## src/rtl/bcd_down_timer.sv

```systemverilog
// Two-digit BCD down-counter with load, synchronous clear, hold-or-reload at 00,
// a three-state expiry FSM, and a borrow output for cascading stages.
module bcd_down_timer #(
  parameter int AUTO_RELOAD = 0
) (
  input  logic       clk,
  input  logic       rstn,
  input  logic       clrn,
  input  logic       load,
  input  logic       cnt_en,
  input  logic [7:0] I,
  output logic [7:0] count,
  output logic       borrow,
  output logic       zero,
  output logic       done,
  output logic       busy,
  output logic       expired,
  output logic       bcd_err
);

  localparam bit RELOAD = (AUTO_RELOAD != 0);

  typedef enum logic [1:0] {
    IDLE    = 2'd0,
    ACTIVE  = 2'd1,
    EXPIRED = 2'd2
  } state_t;

  state_t     state, state_nxt;
  logic [7:0] count_q, count_nxt;
  logic [7:0] reload_q, reload_nxt;
  logic       done_q, done_nxt;
  logic       busy_q, expired_q;
  logic       bcd_err_q, bcd_err_nxt;
  logic       dec_req;
  logic [7:0] load_val;
  logic       load_bad;

  function automatic logic [3:0] sat_digit(input logic [3:0] d);
    return (d > 4'd9) ? 4'd9 : d;
  endfunction

  // Only called with a non-zero, valid BCD value.
  function automatic logic [7:0] bcd_dec(input logic [7:0] v);
    if (v[3:0] != 4'd0)
      return {v[7:4], v[3:0] - 4'd1};
    else
      return {v[7:4] - 4'd1, 4'd9};
  endfunction

  assign load_val = {sat_digit(I[7:4]), sat_digit(I[3:0])};
  assign load_bad = (I[7:4] > 4'd9) || (I[3:0] > 4'd9);
  assign dec_req  = cnt_en && !load && clrn;

  assign zero    = (count_q == 8'h00);
  assign borrow  = zero && dec_req;
  assign count   = count_q;
  assign done    = done_q;
  assign busy    = busy_q;
  assign expired = expired_q;
  assign bcd_err = bcd_err_q;

  always_comb begin
    state_nxt   = state;
    count_nxt   = count_q;
    reload_nxt  = reload_q;
    done_nxt    = 1'b0;
    bcd_err_nxt = bcd_err_q;
    if (!clrn) begin
      state_nxt   = IDLE;
      count_nxt   = 8'h00;
      reload_nxt  = 8'h00;
      bcd_err_nxt = 1'b0;
    end else if (load) begin
      count_nxt   = load_val;
      reload_nxt  = load_val;
      bcd_err_nxt = bcd_err_q || load_bad;
      state_nxt   = (load_val != 8'h00) ? ACTIVE : IDLE;
    end else if (cnt_en) begin
      if (zero) begin
        if (RELOAD)
          count_nxt = reload_q;
      end else begin
        count_nxt = bcd_dec(count_q);
        if (count_q == 8'h01) begin
          done_nxt = 1'b1;
          if (!RELOAD && state == ACTIVE)
            state_nxt = EXPIRED;
        end
      end
    end
  end

  always_ff @(posedge clk or negedge rstn) begin
    if (!rstn) begin
      state     <= IDLE;
      count_q   <= 8'h00;
      reload_q  <= 8'h00;
      done_q    <= 1'b0;
      busy_q    <= 1'b0;
      expired_q <= 1'b0;
      bcd_err_q <= 1'b0;
    end else begin
      state     <= state_nxt;
      count_q   <= count_nxt;
      reload_q  <= reload_nxt;
      done_q    <= done_nxt;
      busy_q    <= (state_nxt == ACTIVE);
      expired_q <= (state_nxt == EXPIRED);
      bcd_err_q <= bcd_err_nxt;
    end
  end

endmodule

```

## config.mk

```make
export PLATFORM = ihp-sg13g2
export DESIGN_NAME = bcd_down_timer
export DESIGN_NICKNAME = d
export VERILOG_FILES = /design/src/rtl/bcd_down_timer.sv
export SDC_FILE = /design/constraint.sdc
export NUM_CORES = 1
export LEC_CHECK = 0
export BUFFER_PORTS_ARGS = -buffer_cell sg13g2_buf_2
export CORE_AREA = 20 20 83 86
export DETAILED_ROUTE_END_ITERATION = 8
export DIE_AREA = 0 0 103 106
export HOLD_SLACK_MARGIN = 0.15
export PLACE_DENSITY = 0.63
export SYNTH_ARGS = -nofsm -noshare
export SYNTH_HDL_FRONTEND = slang
export SYNTH_SLANG_ARGS = --single-unit
```

## constraint.sdc

```tcl
create_clock -name clk -period 1.2 [get_ports clk]
set_input_delay 0.24 -clock clk [delete_from_list [all_inputs] [get_ports clk]]
set_output_delay 0.24 -clock clk [all_outputs]
set_load 0.01 [all_outputs]
```

-- After elaboration in Yosys (flattened, before gate mapping)
Index checks and enable logic that the tools add are counted.
- add/sub/neg operators: 2
- $lt $le $gt $ge: 2
- eq/ne operators: 8
- muxes and demuxes: 21
- reductions and logical operators: 11
- operators by type and width (operator ; number):
    2-to-1 mux 8 bit ; 5
    2-to-1 mux 2 bit ; 6
    == test 8 x 1 -> 1 bit (second input constant) ; 1
    greater-than comparator 4 bit (second input constant) ; 2
    logical NOT 8 bit ; 1
    2-to-1 mux 1 bit ; 8
    2-to-1 mux 4 bit ; 2
    nonzero test 8 bit ; 1
    subtractor 4 x 1 -> 4 bit (second input constant) ; 2
    inequality test 3 bit (second input constant) ; 2
    == test 2 x 1 -> 1 bit (second input constant) ; 2
    nonzero test 4 bit ; 1
    logical AND 1 bit ; 3
    inequality test 3 x 1 -> 1 bit (second input constant) ; 1
    AND reduction 3 bit ; 1
    == test 2 bit (second input constant) ; 1
    logical OR 1 bit ; 2
    inequality test 2 x 1 -> 1 bit (second input constant) ; 1
    AND reduction 2 bit ; 1
    logical NOT 1 bit ; 1
- bits in registers: 14
- logic and storage cells: 51

-- Logic depth before layout (Yosys ltp)
Gate-level depths: netlist of the first run.
- word-level depth: 8
- depth in mapped cells: 4
- depth with buffers taken out: 4

-- Worst setup path after synthesis of the first run
OpenSTA, ideal clock, no wires.
- kind: register to output
- start: register count_q[1], in the netlist count[1]
- end: output borrow
- arrival time: 0.802 ns
- required time: 0.960 ns
- path slack: 0.158 ns
- cell stages (with the launch flop): 4
- buffers on the path: 0
- path through: dfrbpq_1 nor4_2 and2_1 and3_1
- word-level cells in the longest chain between the ends: 2
- ends and longest elaborated chain (what ; RTL line ; source):
    start, declared ; 30 ; logic [7:0] count_q, count_nxt;
    start signal, assigned ; 105 ; count_q <= count_nxt;
    logical NOT 8 bit ; 55 ; assign zero = (count_q == 8'h00);
    net zero ; 14 ; output logic zero,
    logical AND 1 bit ; 56 ; assign borrow = zero && dec_req;
    end, declared ; 13 ; output logic borrow,
The timed path passes the listed nets, and every way through them passes these cells.

-- Final worst setup path of the first run
- start: register count_q[0], in the netlist count[0]
- end: output borrow
- word-level cells in the longest chain between the ends: 2
- ends and longest elaborated chain (what ; RTL line):
    logical NOT 8 bit ; 55
    logical AND 1 bit ; 56
No other way between the ends.

==> parameters.txt, run 1 <==
Parameter                              Value

CTS
  Hold_buf cts    0
  Number of CTS-inserted buffers    3
  TritonCTS Sinks    14
  Clock root cell    buf_2
  CTS max path bufs    2
  H-Tree Depth    1
  Clock edge transition at the registers on the reported setup and hold paths    0.08 ns
  CTS tree    done
  Latest clock arrival within the worst-skew pair    0.18 ns

GRT
  Total global routing track utilization    0.04624
  Grt ovf    0
  Antenna violations before repair    0
  Largest net degree at the start of global routing    9
  Wire length of the first global-routing pass    5493 um
  Via count of the first global-routing pass    842

Timing
  Period Utilization, post-route    0.9501
  Pin slew with the least headroom to its limit    0.1886 ns
  Shortest clock period the worst path allows after layout    1.140 ns
  Final setup violation count    0
  Final Hold Violating Endpoints    0
  Max-slew violation count    0
  Max-fanout violation count    0
  Final WS setup    0.05994 ns
  Max frequency    0.8771 GHz
  Worst-case clock skew    0.007698 ns
  Total negative slack for setup checks    0 ns
  Worst slew margin relative to its limit    0.9248

Worst hold path
  Endpoint, Worst Hold    count[1]$_DFFE_PN0P_
  Worst min-delay path startpoint    I[1]
  Worst Hold Class    input port to flop
  Worst Hold Path Cells    3

Critical path
  WP buf/inv    1
  Worst r2r path cells    6
  Library cell contributing the largest single delay on the critical path    dfrbpq_2
  Peak fanout along the critical path    4
  Delay of the slowest cell on the worst path    0.22 ns
  Worst path depth    4
  Source of the worst register-to-register timing path    count[0]$_DFFE_PN0P_
  Top cell family by delay on the critical path    simple AND/OR/NAND/NOR gates
  Kind of launch point of the worst setup path    flop
  Critical Path Sink Type    output port
  Critical path data arrival time    0.90 ns
  Setup slack on the worst flop-to-flop path    0.11 ns
  Required time of the critical path    0.96 ns
  FF-to-FF End    count[5]$_DFFE_PN0P_
  Worst setup path category    flop to output port
  Cell Chain, Critical Path    nor4_2 > and2_1 > and3_1 > buf_2

Place
  GP Congestion    0.5244
  Input/output buffers    26
  Total half-perimeter wirelength after legalization and detailed placement    2699 um
  Cell Area, Placed    1695 sq um
  Post-placement setup slack    0.1225 ns
  Total instance count after detailed placement    122

Logic synthesis
  Largest area contributor in the netlist    dfrbpq_1
  Main combinational cell family by area after synthesis    simple AND/OR/NAND/NOR gates
  Multiplexer share of the synthesized area    0.01271
  Complex-gate fraction of the synthesized area    0.1537
  Post-synth net total    105
  Synthesized instance count    92
  Post-synth design cell area    1428 sq um
  Top-area cell type share of the netlist area    0.4803
  Simple logic cell fraction of the synthesized area    0.3266
  Xor/xnor cell area share of the yosys netlist    0
  Synth Flop Type    dfrbpq_1
  Post-synthesis register bit count    14
  Library cells used by synthesis    23
  Proportion of synthesized chip area in sequential cells    0.4803
  Cell types occupying the most area after synthesis    dfrbpq_1, a21oi_1, nor2_1
  Total number of yosys warnings    1
  Post-synthesis average cell area    15.52 sq um

Route
  Vias per cell    6.030
  Number of search-and-repair iterations in the first detailed-routing pass    4
  Detail-routed net length per standard cell    25.99 um
  Post-route DRC    0
  Antenna-violating nets left    0
  Total number of vias    802
  Iter 0 DRT Violations    76
  Total wirelength of the detailed-routed design    3457 um

Die
  Starting density of the core    0.3784
  Die width    103 um
  Standard cell core area    3774 sq um
  Floorplan row count    16
  Area enclosed by the die boundary    10920 sq um
  Top Ports    27
  Die boundary height    106 um
  Count of inserted tapcells    0

Power
  Leakage power    129.1 nW
  Worst VDD drop    3.029 mV
  Pwr per Cell Area    545.7 nW/um^2

Finish
  Diode count    0
  Final Net Count    148
  Proportion of layout cells with a drive suffix above 1    0.3008
  Post-route design area    1791 sq um
  Most frequent cells in the layout    buf_2, nor2_1, buf_1
  Commonest non-fill, non-tap cell in the layout    buf_2
  Post-synthesis to final-layout area growth    25.41%
  Post-route non-filler standard cell count    133

Flow run
  Number of max-cap violations    0

Status
  Result of the run    completed
[stage by stage]
| step | util | hold WS, ns | total power, mW |
|---|---|---|---|
| after CTS | 0.4601 | 0.2391 | 0.9701 |
| final | 0.4745 | 0.2473 | 0.9772 |
| after detailed placement | 0.4490 | 0.3067 | 0.8312 |
| after global routing | 0.4745 | 0.2444 | 1.017 |
| after global placement | 0.4490 | 0.2947 | 0.8275 |
| after floorplan | - | 0.2812 | 0.7574 |
[layer usage]
layer / share of wire / wire, um / global-route usage
Metal2: 0.53 / 1819 / 0.1163
Metal3: 0.45 / 1540 / 0.07406
Metal4: 0.028 / 96 / 0.0009195
Metal5: 0 / 0 / 0
[synth_stat cells, types with 2 or more instances]
cell	n
inv_1	7
dfrbpq_1	14
nor2b_1	5
nand3_1	7
nand2_1	5
or2_1	2
nand3b_1	2
nor2_1	11
o21ai_1	8
a21oi_1	10
nand4_1	2
nor4_2	2
a221oi_1	3
nor3_1	3
and2_1	3
[flip-flops by register name, summed over array words and instances (netlist names)]
signal   cells
bcd_err      1
count        8
busy         1
expired      1
state        2
done         1
[logic make-up (layout without fill, tap and decap cells)]
| kind of cell | after synthesis | in the layout |
|---|---|---|
| buffers and inverters | 7 | 48 |
| multiplexers | 1 | 1 |
| AND/OR/NAND/NOR | 48 | 48 |
| AO/OA/AOI/OAI | 22 | 22 |
| flip-flops | 14 | 14 |
[tightest hold or removal path, stage by stage]
cell and delay (ns):
buf_2 0.07, nand2_1 0.04, a21oi_1 0.05
[power by group]
group	switching, mW	internal [mW]
Combinational	0.0896	0.0744
Sequential	0.0149	0.656
Clock	0.0915	0.0505
[cell type report]
class,count,area (sq um)
Inverter,7,38.10
Clock buffer,3,27.22
Timing Repair Buffer,38,324.8
Sequential cell,14,696.7
Multi-Input combinational cell,71,704.0
Fill cell,241,1983
[worst max-delay path by stage]
stage / slack (ns) / end / from
CTS: 0.02 / borrow / count[0]$_DFFE_PN0P_
finish: 0.06 / borrow / count[0]$_DFFE_PN0P_
global route: -0.01 / borrow / count[5]$_DFFE_PN0P_
global placement: 0.17 / borrow / count[4]$_DFFE_PN0P_
detailed placement: 0.12 / borrow / count[4]$_DFFE_PN0P_
floorplan: 0.16 / borrow / count[1]$_DFFE_PN0P_
[timing repair]
item,in CTS,in global routing
pin swaps,2,1
endpoints found under the setup margin,1,2
setup buffers,2,6
resized for setup,0,6
No activity file was read; power rests on OpenSTA's default activity.
==> inputs of run 2 (changes only) <==
clock period = 1.5 ns   (was 1.2 ns; I/O delays follow)
==> run 2 against run 1 <==
Critical endpoint unchanged. Sequential cell count did not move. Largest power group unchanged. Cell count fell by 6.8%. Worst hold slack improved by 0.041 ns.
==> parameters.txt, run 2 (synthesis results as in run 1) <==
Parameter                              Value

Die
  Standard cell core area    3774 sq um (unchanged)
  Floorplan row count    16 (unchanged)
  Count of inserted tapcells    0 (unchanged)
  Area enclosed by the die boundary    10920 sq um (unchanged)
  Top Ports    27 (unchanged)
  Die width    103 um (unchanged)
  Die boundary height    106 um (unchanged)
  Starting density of the core    0.3784 (unchanged)

Timing
  Final Hold Violating Endpoints    0 (unchanged)
  Total negative slack for setup checks    0 ns (unchanged)
  Pin slew with the least headroom to its limit    0.2485 ns (+0.05992 ns)
  Period Utilization, post-route    0.9114
  Worst-case clock skew    0.01465 ns (+0.006948 ns)
  Max-slew violation count    0 (unchanged)
  RSZ-0062 raised after global routing    no
  Max frequency    0.7315 GHz
  Max-fanout violation count    0 (unchanged)
  Shortest clock period the worst path allows after layout    1.367 ns
  Worst slew margin relative to its limit    0.9009 (-0.02390)
  Final setup violation count    0 (unchanged)

Power
  Worst VDD drop    1.721 mV (-43%)
  Leakage power    133.9 nW (+3.7%)
  Pwr per Cell Area    449.1 nW/um^2 (-18%)

Place
  Input/output buffers    26 (unchanged)
  Total instance count after detailed placement    121 (-0.82%)
  GP Congestion    0.5281 (+0.71%)
  Total half-perimeter wirelength after legalization and detailed placement    2576 um (-4.6%)

Route
  Wire length on Metal3    1520 um (-1.3%)
  Total wirelength of the detailed-routed design    3162 um (-8.5%)
  Detail-routed net length per standard cell    25.50 um (-1.9%)
  Detailed-routing wirelength on Metal2    1620 um (-11%)
  Iter 0 DRT Violations    52 (-32%)
  Vias per cell    6.048 (+0.30%)
  Post-route DRC    0 (unchanged)
  Total number of vias    750 (-6.5%)
  Antenna-violating nets left    0 (unchanged)
  Number of search-and-repair iterations in the first detailed-routing pass    4 (unchanged)
  Metal4 Wirelength    21 um (-78%)

Finish
  Proportion of layout cells with a drive suffix above 1    0.2661 (-0.03462)
  Final Net Count    139 (-6.1%)
  Footprint of the multi-input gates    704.0 sq um (unchanged)
  Layout fillers    245 (+1.7%)
  Flip-flop count of the largest register, all copies and words added    8 (unchanged)
  Storage cell area    685.8 sq um (-1.6%)
  Post-route non-filler standard cell count    124 (-6.8%)
  Most frequent cells in the layout    buf_2, dfrbpq_1, nor2_1
  Post-synthesis to final-layout area growth    19.95%
  Diode count    0 (unchanged)
  Commonest non-fill, non-tap cell in the layout    buf_2

CTS
  TritonCTS Sinks    14 (unchanged)
  Latest clock arrival within the worst-skew pair    0.18 ns (about the same)
  H-Tree Depth    1 (unchanged)
  Number of CTS-inserted buffers    3 (unchanged)
  CTS max path bufs    2 (unchanged)
  Hold_buf cts    0 (unchanged)
  Clock root cell    buf_2
  CTS tree    done
  Clock edge transition at the registers on the reported setup and hold paths    0.09 ns (about the same)
  Post-cts gate resize count    0 (unchanged)
  Number of setup buffers added after CTS    0 (-2)

Worst hold path
  Worst Hold Class    input port to flop
  Worst Hold Path Cells    3 (unchanged)

GRT
  Largest net degree at the start of global routing    9 (unchanged)
  Wire length of the first global-routing pass    5025 um (-8.5%)
  Antenna violations before repair    0 (unchanged)
  Total global routing track utilization    0.04248 (-0.003757)
  Grt ovf    0 (unchanged)
  Via count of the first global-routing pass    823 (-2.3%)

Critical path
  FF-to-FF End    count[4]$_DFFE_PN0P_
  Critical path data arrival time    1.07 ns (+0.17 ns)
  Kind of launch point of the worst setup path    flop
  Source of the worst register-to-register timing path    count[1]$_DFFE_PN0P_
  Worst setup endpoint    borrow
  Crit. Startpoint    count[4]$_DFFE_PN0P_
  Worst setup path category    flop to output port
  Critical Path Sink Type    output port
  Required time of the critical path    1.20 ns (+0.24 ns)
  Worst r2r path cells    5 (-1)
  Peak fanout along the critical path    6 (+2)
  Setup slack on the worst flop-to-flop path    0.42 ns (+0.31 ns)

Status
  Result of the run    completed

Flow run
  Number of max-cap violations    0 (unchanged)
[run 2: cell count changes in the layout (fill, tap and decap cells not counted)]
cell / previous run / this run
dfrbpq_2: 6 / 0
buf_2: 30 / 29
buf_1: 11 / 3
dfrbpq_1: 8 / 14
[run 2: worst min-delay path by stage]
stage	from	to	slack [ns]
floorplan	state[1]$_DFF_PN0_	state[1]$_DFF_PN0_	0.28
global placement	bcd_err$_DFFE_PN0P_	bcd_err$_DFFE_PN0P_	0.30
detailed placement	bcd_err$_DFFE_PN0P_	bcd_err$_DFFE_PN0P_	0.30
CTS	I[7]	count[7]$_DFFE_PN0P_	0.29
global route	I[7]	count[7]$_DFFE_PN0P_	0.30
finish	I[7]	count[7]$_DFFE_PN0P_	0.29
[run 2: final cells by class]
type,instances,share of cell area
clock buffers,3,0.01589
inverters,7,0.02225
multi-input cells,71,0.4110
flip-flops and latches,14,0.4004
repair buffers,29,0.1504
[run 2: critical path, stage by stage (launching register included)]
cell	delay, ns
dfrbpq_1	0.24
nor4_2	0.27
and2_1	0.16
and3_1	0.13
buf_2	0.09
[run 2: report_power, final]
group          switching [mW]  internal (mW)  total, mW
logic                  0.0640         0.0519      0.116
clock network          0.0781         0.0405      0.119
registers              0.0135          0.521      0.535
total                   0.156          0.613      0.769
[run 2: metal layers]
layer   vias up  global-route usage  share of wire
Metal1      406                   -              -
Metal4        0                   0         0.0066
Metal3        6             0.07110           0.48
Metal2      338              0.1034           0.51
Metal5        -                   0              0
[run 2: through the flow]
stage	utilization	area (sq um)	setup slack [ns]	power (mW)	hold slack [ns]
4_1_cts	0.4538	1713	0.1341	0.7737	0.2887
5_1_grt	0.4538	1713	0.03475	0.8004	0.2984
2_1_floorplan	-	1428	0.3982	0.6059	0.2812
3_3_place_gp	0.4466	1686	0.4115	0.6613	0.2956
6_report	0.4538	1713	0.1329	0.7692	0.2881
3_5_place_dp	0.4466	1686	0.3666	0.6634	0.2974
==> inputs of run 3 (changes only) <==
BUFFER_PORTS_ARGS = default   (was -buffer_cell sg13g2_buf_2)
DONT_BUFFER_PORTS = 1   (was default)
PLACE_DENSITY = default   (was 0.63)
clock period = 1.8 ns   (was 1.5 ns; I/O delays follow)
==> run 3 against run 2 <==
Cell count fell by 23%. Register-to-register slack better by 0.22 ns. Critical path depth down 1. Clock power fell by 20%. Sequential power decreased by 15%. Highest routed layer unchanged. First-iteration DRC count decreased by 9.6%.
==> parameters.txt, run 3 (synthesis results as in run 1) <==
Parameter                              Value

Status
  Result of the run    completed

GRT
  Via count of the first global-routing pass    728 (-12%)
  GR Layer Usage Metal3    0.07077 (-0.0003292)
  Antenna violations before repair    0 (unchanged)
  Most Used Layer, Global Route    Metal2
  Largest net degree at the start of global routing    15 (+6)
  Global-route track usage on Metal2    0.09701 (-0.006437)
  Grt ovf    0 (unchanged)
  Metal4 usage in global routing    0 (unchanged)
  Wire length of the first global-routing pass    4816 um (-4.2%)
  Total global routing track utilization    0.04104 (-0.001445)

Timing
  Period Utilization, post-route    0.8448
  Total negative slack for setup checks    0 ns (unchanged)
  Worst slew margin relative to its limit    0.8787 (-0.02218)
  Worst-case clock skew    0.003360 ns (-0.01129 ns)
  RSZ-0062 raised after global routing    no
  Final-layout worst hold slack    0.2730 ns (-0.01502 ns)
  Pin slew with the least headroom to its limit    0.3041 ns (+0.05560 ns)
  Max-fanout violation count    0 (unchanged)
  Max-slew violation count    0 (unchanged)
  Final Hold Violating Endpoints    0 (unchanged)
  Final setup violation count    0 (unchanged)
  Max frequency    0.6576 GHz
  Shortest clock period the worst path allows after layout    1.521 ns

Route
  Total number of vias    694 (-7.5%)
  Total wirelength of the detailed-routed design    3019 um (-4.5%)
  Detail-routed net length per standard cell    31.78 um (+25%)
  Iter 0 DRT Violations    47 (-9.6%)
  Antenna-violating nets left    0 (unchanged)
  Number of search-and-repair iterations in the first detailed-routing pass    4 (unchanged)
  Post-route DRC    0 (unchanged)
  Vias per cell    7.305 (+21%)

Finish
  Most frequent cells in the layout    dfrbpq_1, nor2_1, a21oi_1
  Proportion of layout cells with a drive suffix above 1    0.07368 (-0.1924)
  Flip-flop count of the largest register, all copies and words added    8 (unchanged)
  Post-route non-filler standard cell count    95 (-23%)
  Storage cell area    685.8 sq um (unchanged)
  Footprint of the multi-input gates    704.0 sq um (unchanged)
  Layout fillers    243 (-0.82%)
  Commonest non-fill, non-tap cell in the layout    dfrbpq_1
  Final Net Count    110 (-21%)
  Post-synthesis to final-layout area growth    1.906%
  Diode count    0 (unchanged)

CTS
  Clock edge transition at the registers on the reported setup and hold paths    0.08 ns (about the same)
  CTS max path bufs    2 (unchanged)
  TritonCTS Sinks    14 (unchanged)
  H-Tree Depth    1 (unchanged)
  CTS tree    done
  Latest clock arrival within the worst-skew pair    0.18 ns (about the same)
  Number of setup buffers added after CTS    0 (unchanged)
  Number of CTS-inserted buffers    3 (unchanged)
  Hold_buf cts    0 (unchanged)
  Clock root cell    buf_2
  Post-cts gate resize count    0 (unchanged)

Place
  GP Congestion    0.5418 (+2.6%)
  Total half-perimeter wirelength after legalization and detailed placement    2456 um (-4.6%)
  Input/output buffers    0 (-100%)
  Total instance count after detailed placement    92 (-24%)

Die
  Starting density of the core    0.3784 (unchanged)
  Die width    103 um (unchanged)
  Die boundary height    106 um (unchanged)
  Standard cell core area    3774 sq um (unchanged)
  Top Ports    27 (unchanged)
  Area enclosed by the die boundary    10920 sq um (unchanged)
  Floorplan row count    16 (unchanged)
  Count of inserted tapcells    0 (unchanged)

Critical path
  Kind of launch point of the worst setup path    flop
  Worst setup path category    flop to output port
  Worst r2r path cells    4 (-1)
  Setup slack on the worst flop-to-flop path    0.64 ns (+0.22 ns)
  Critical path data arrival time    1.16 ns (+0.09 ns)
  Required time of the critical path    1.44 ns (+0.24 ns)
  Delay of the slowest cell on the worst path    0.32 ns (+0.05 ns)
  Critical Path Sink Type    output port
  FF-to-FF End    count[4]$_DFFE_PN0P_
  Library cell contributing the largest single delay on the critical path    nor4_2
  Peak fanout along the critical path    8 (+2)
  Cell Chain, Critical Path    nor4_2 > and2_1 > and3_1
  Top cell family by delay on the critical path    simple AND/OR/NAND/NOR gates
  WP buf/inv    0 (-1)
  Source of the worst register-to-register timing path    count[1]$_DFFE_PN0P_

Power
  Tot Pwr    0.6066 mW (-21%)
  Worst VDD drop    1.551 mV (-9.9%)
  Leakage power    147.3 nW (+10%)
  Pwr per Cell Area    416.9 nW/um^2 (-7.2%)

Flow run
  Number of max-cap violations    0 (unchanged)

Worst hold path
  Worst Hold Class    input port to asynchronous set/reset pin
==> run 3: cell types whose count changed in the layout (fill, tap and decap cells not counted), sizes merged <==
cell  change
buf      -29
==> run 3: report_power, final <==
part	switching, mW	internal, mW
Clock	0.0612	0.0337
Combinational	0.0329	0.0261
Sequential	0.0175	0.435
Total	0.112	0.495
==> run 3: how the worst max path moves through the flow <==
stage / start / to / slack (ns) / cells after the start
finish: count[1]$_DFFE_PN0P_ / borrow / 0.28 / 3
global route: count[1]$_DFFE_PN0P_ / borrow / 0.18 / 3
CTS: count[1]$_DFFE_PN0P_ / borrow / 0.26 / 3
detailed placement: count[1]$_DFFE_PN0P_ / borrow / 0.48 / 3
global placement: count[1]$_DFFE_PN0P_ / borrow / 0.51 / 3
floorplan: count[1]$_DFFE_PN0P_ / borrow / 0.64 / 3
==> run 3: layer usage <==
| metal | vias up | wire, um |
|---|---|---|
| Metal2 | 324 | 1439 |
| Metal1 | 349 | - |
| Metal5 | - | 0 |
| Metal3 | 21 | 1508 |
| Metal4 | 0 | 71 |
==> run 3: per-stage QoR <==
step / utilization / setup slack, ns / area (sq um)
4_1_cts: 0.3856 / 0.2592 / 1455
5_1_grt: 0.3856 / 0.1781 / 1455
3_3_place_gp: 0.3784 / 0.5084 / 1428
6_report: 0.3856 / 0.2794 / 1455
2_1_floorplan: - / 0.6382 / 1428
3_5_place_dp: 0.3784 / 0.4776 / 1428
==> run 3: area by class of cell <==
class | count | share of cell area
clock buffers | 3 | 0.01870
inverters | 7 | 0.02618
multi-input cells | 71 | 0.4838
flip-flops and latches | 14 | 0.4713
==> run 3: worst register-to-register path, stage by stage, from the launching register on <==
cell and delay (ns):
dfrbpq_1 0.28, nor4_2 0.32, and2_1 0.18, nand3b_1 0.11, a221oi_1 0.14
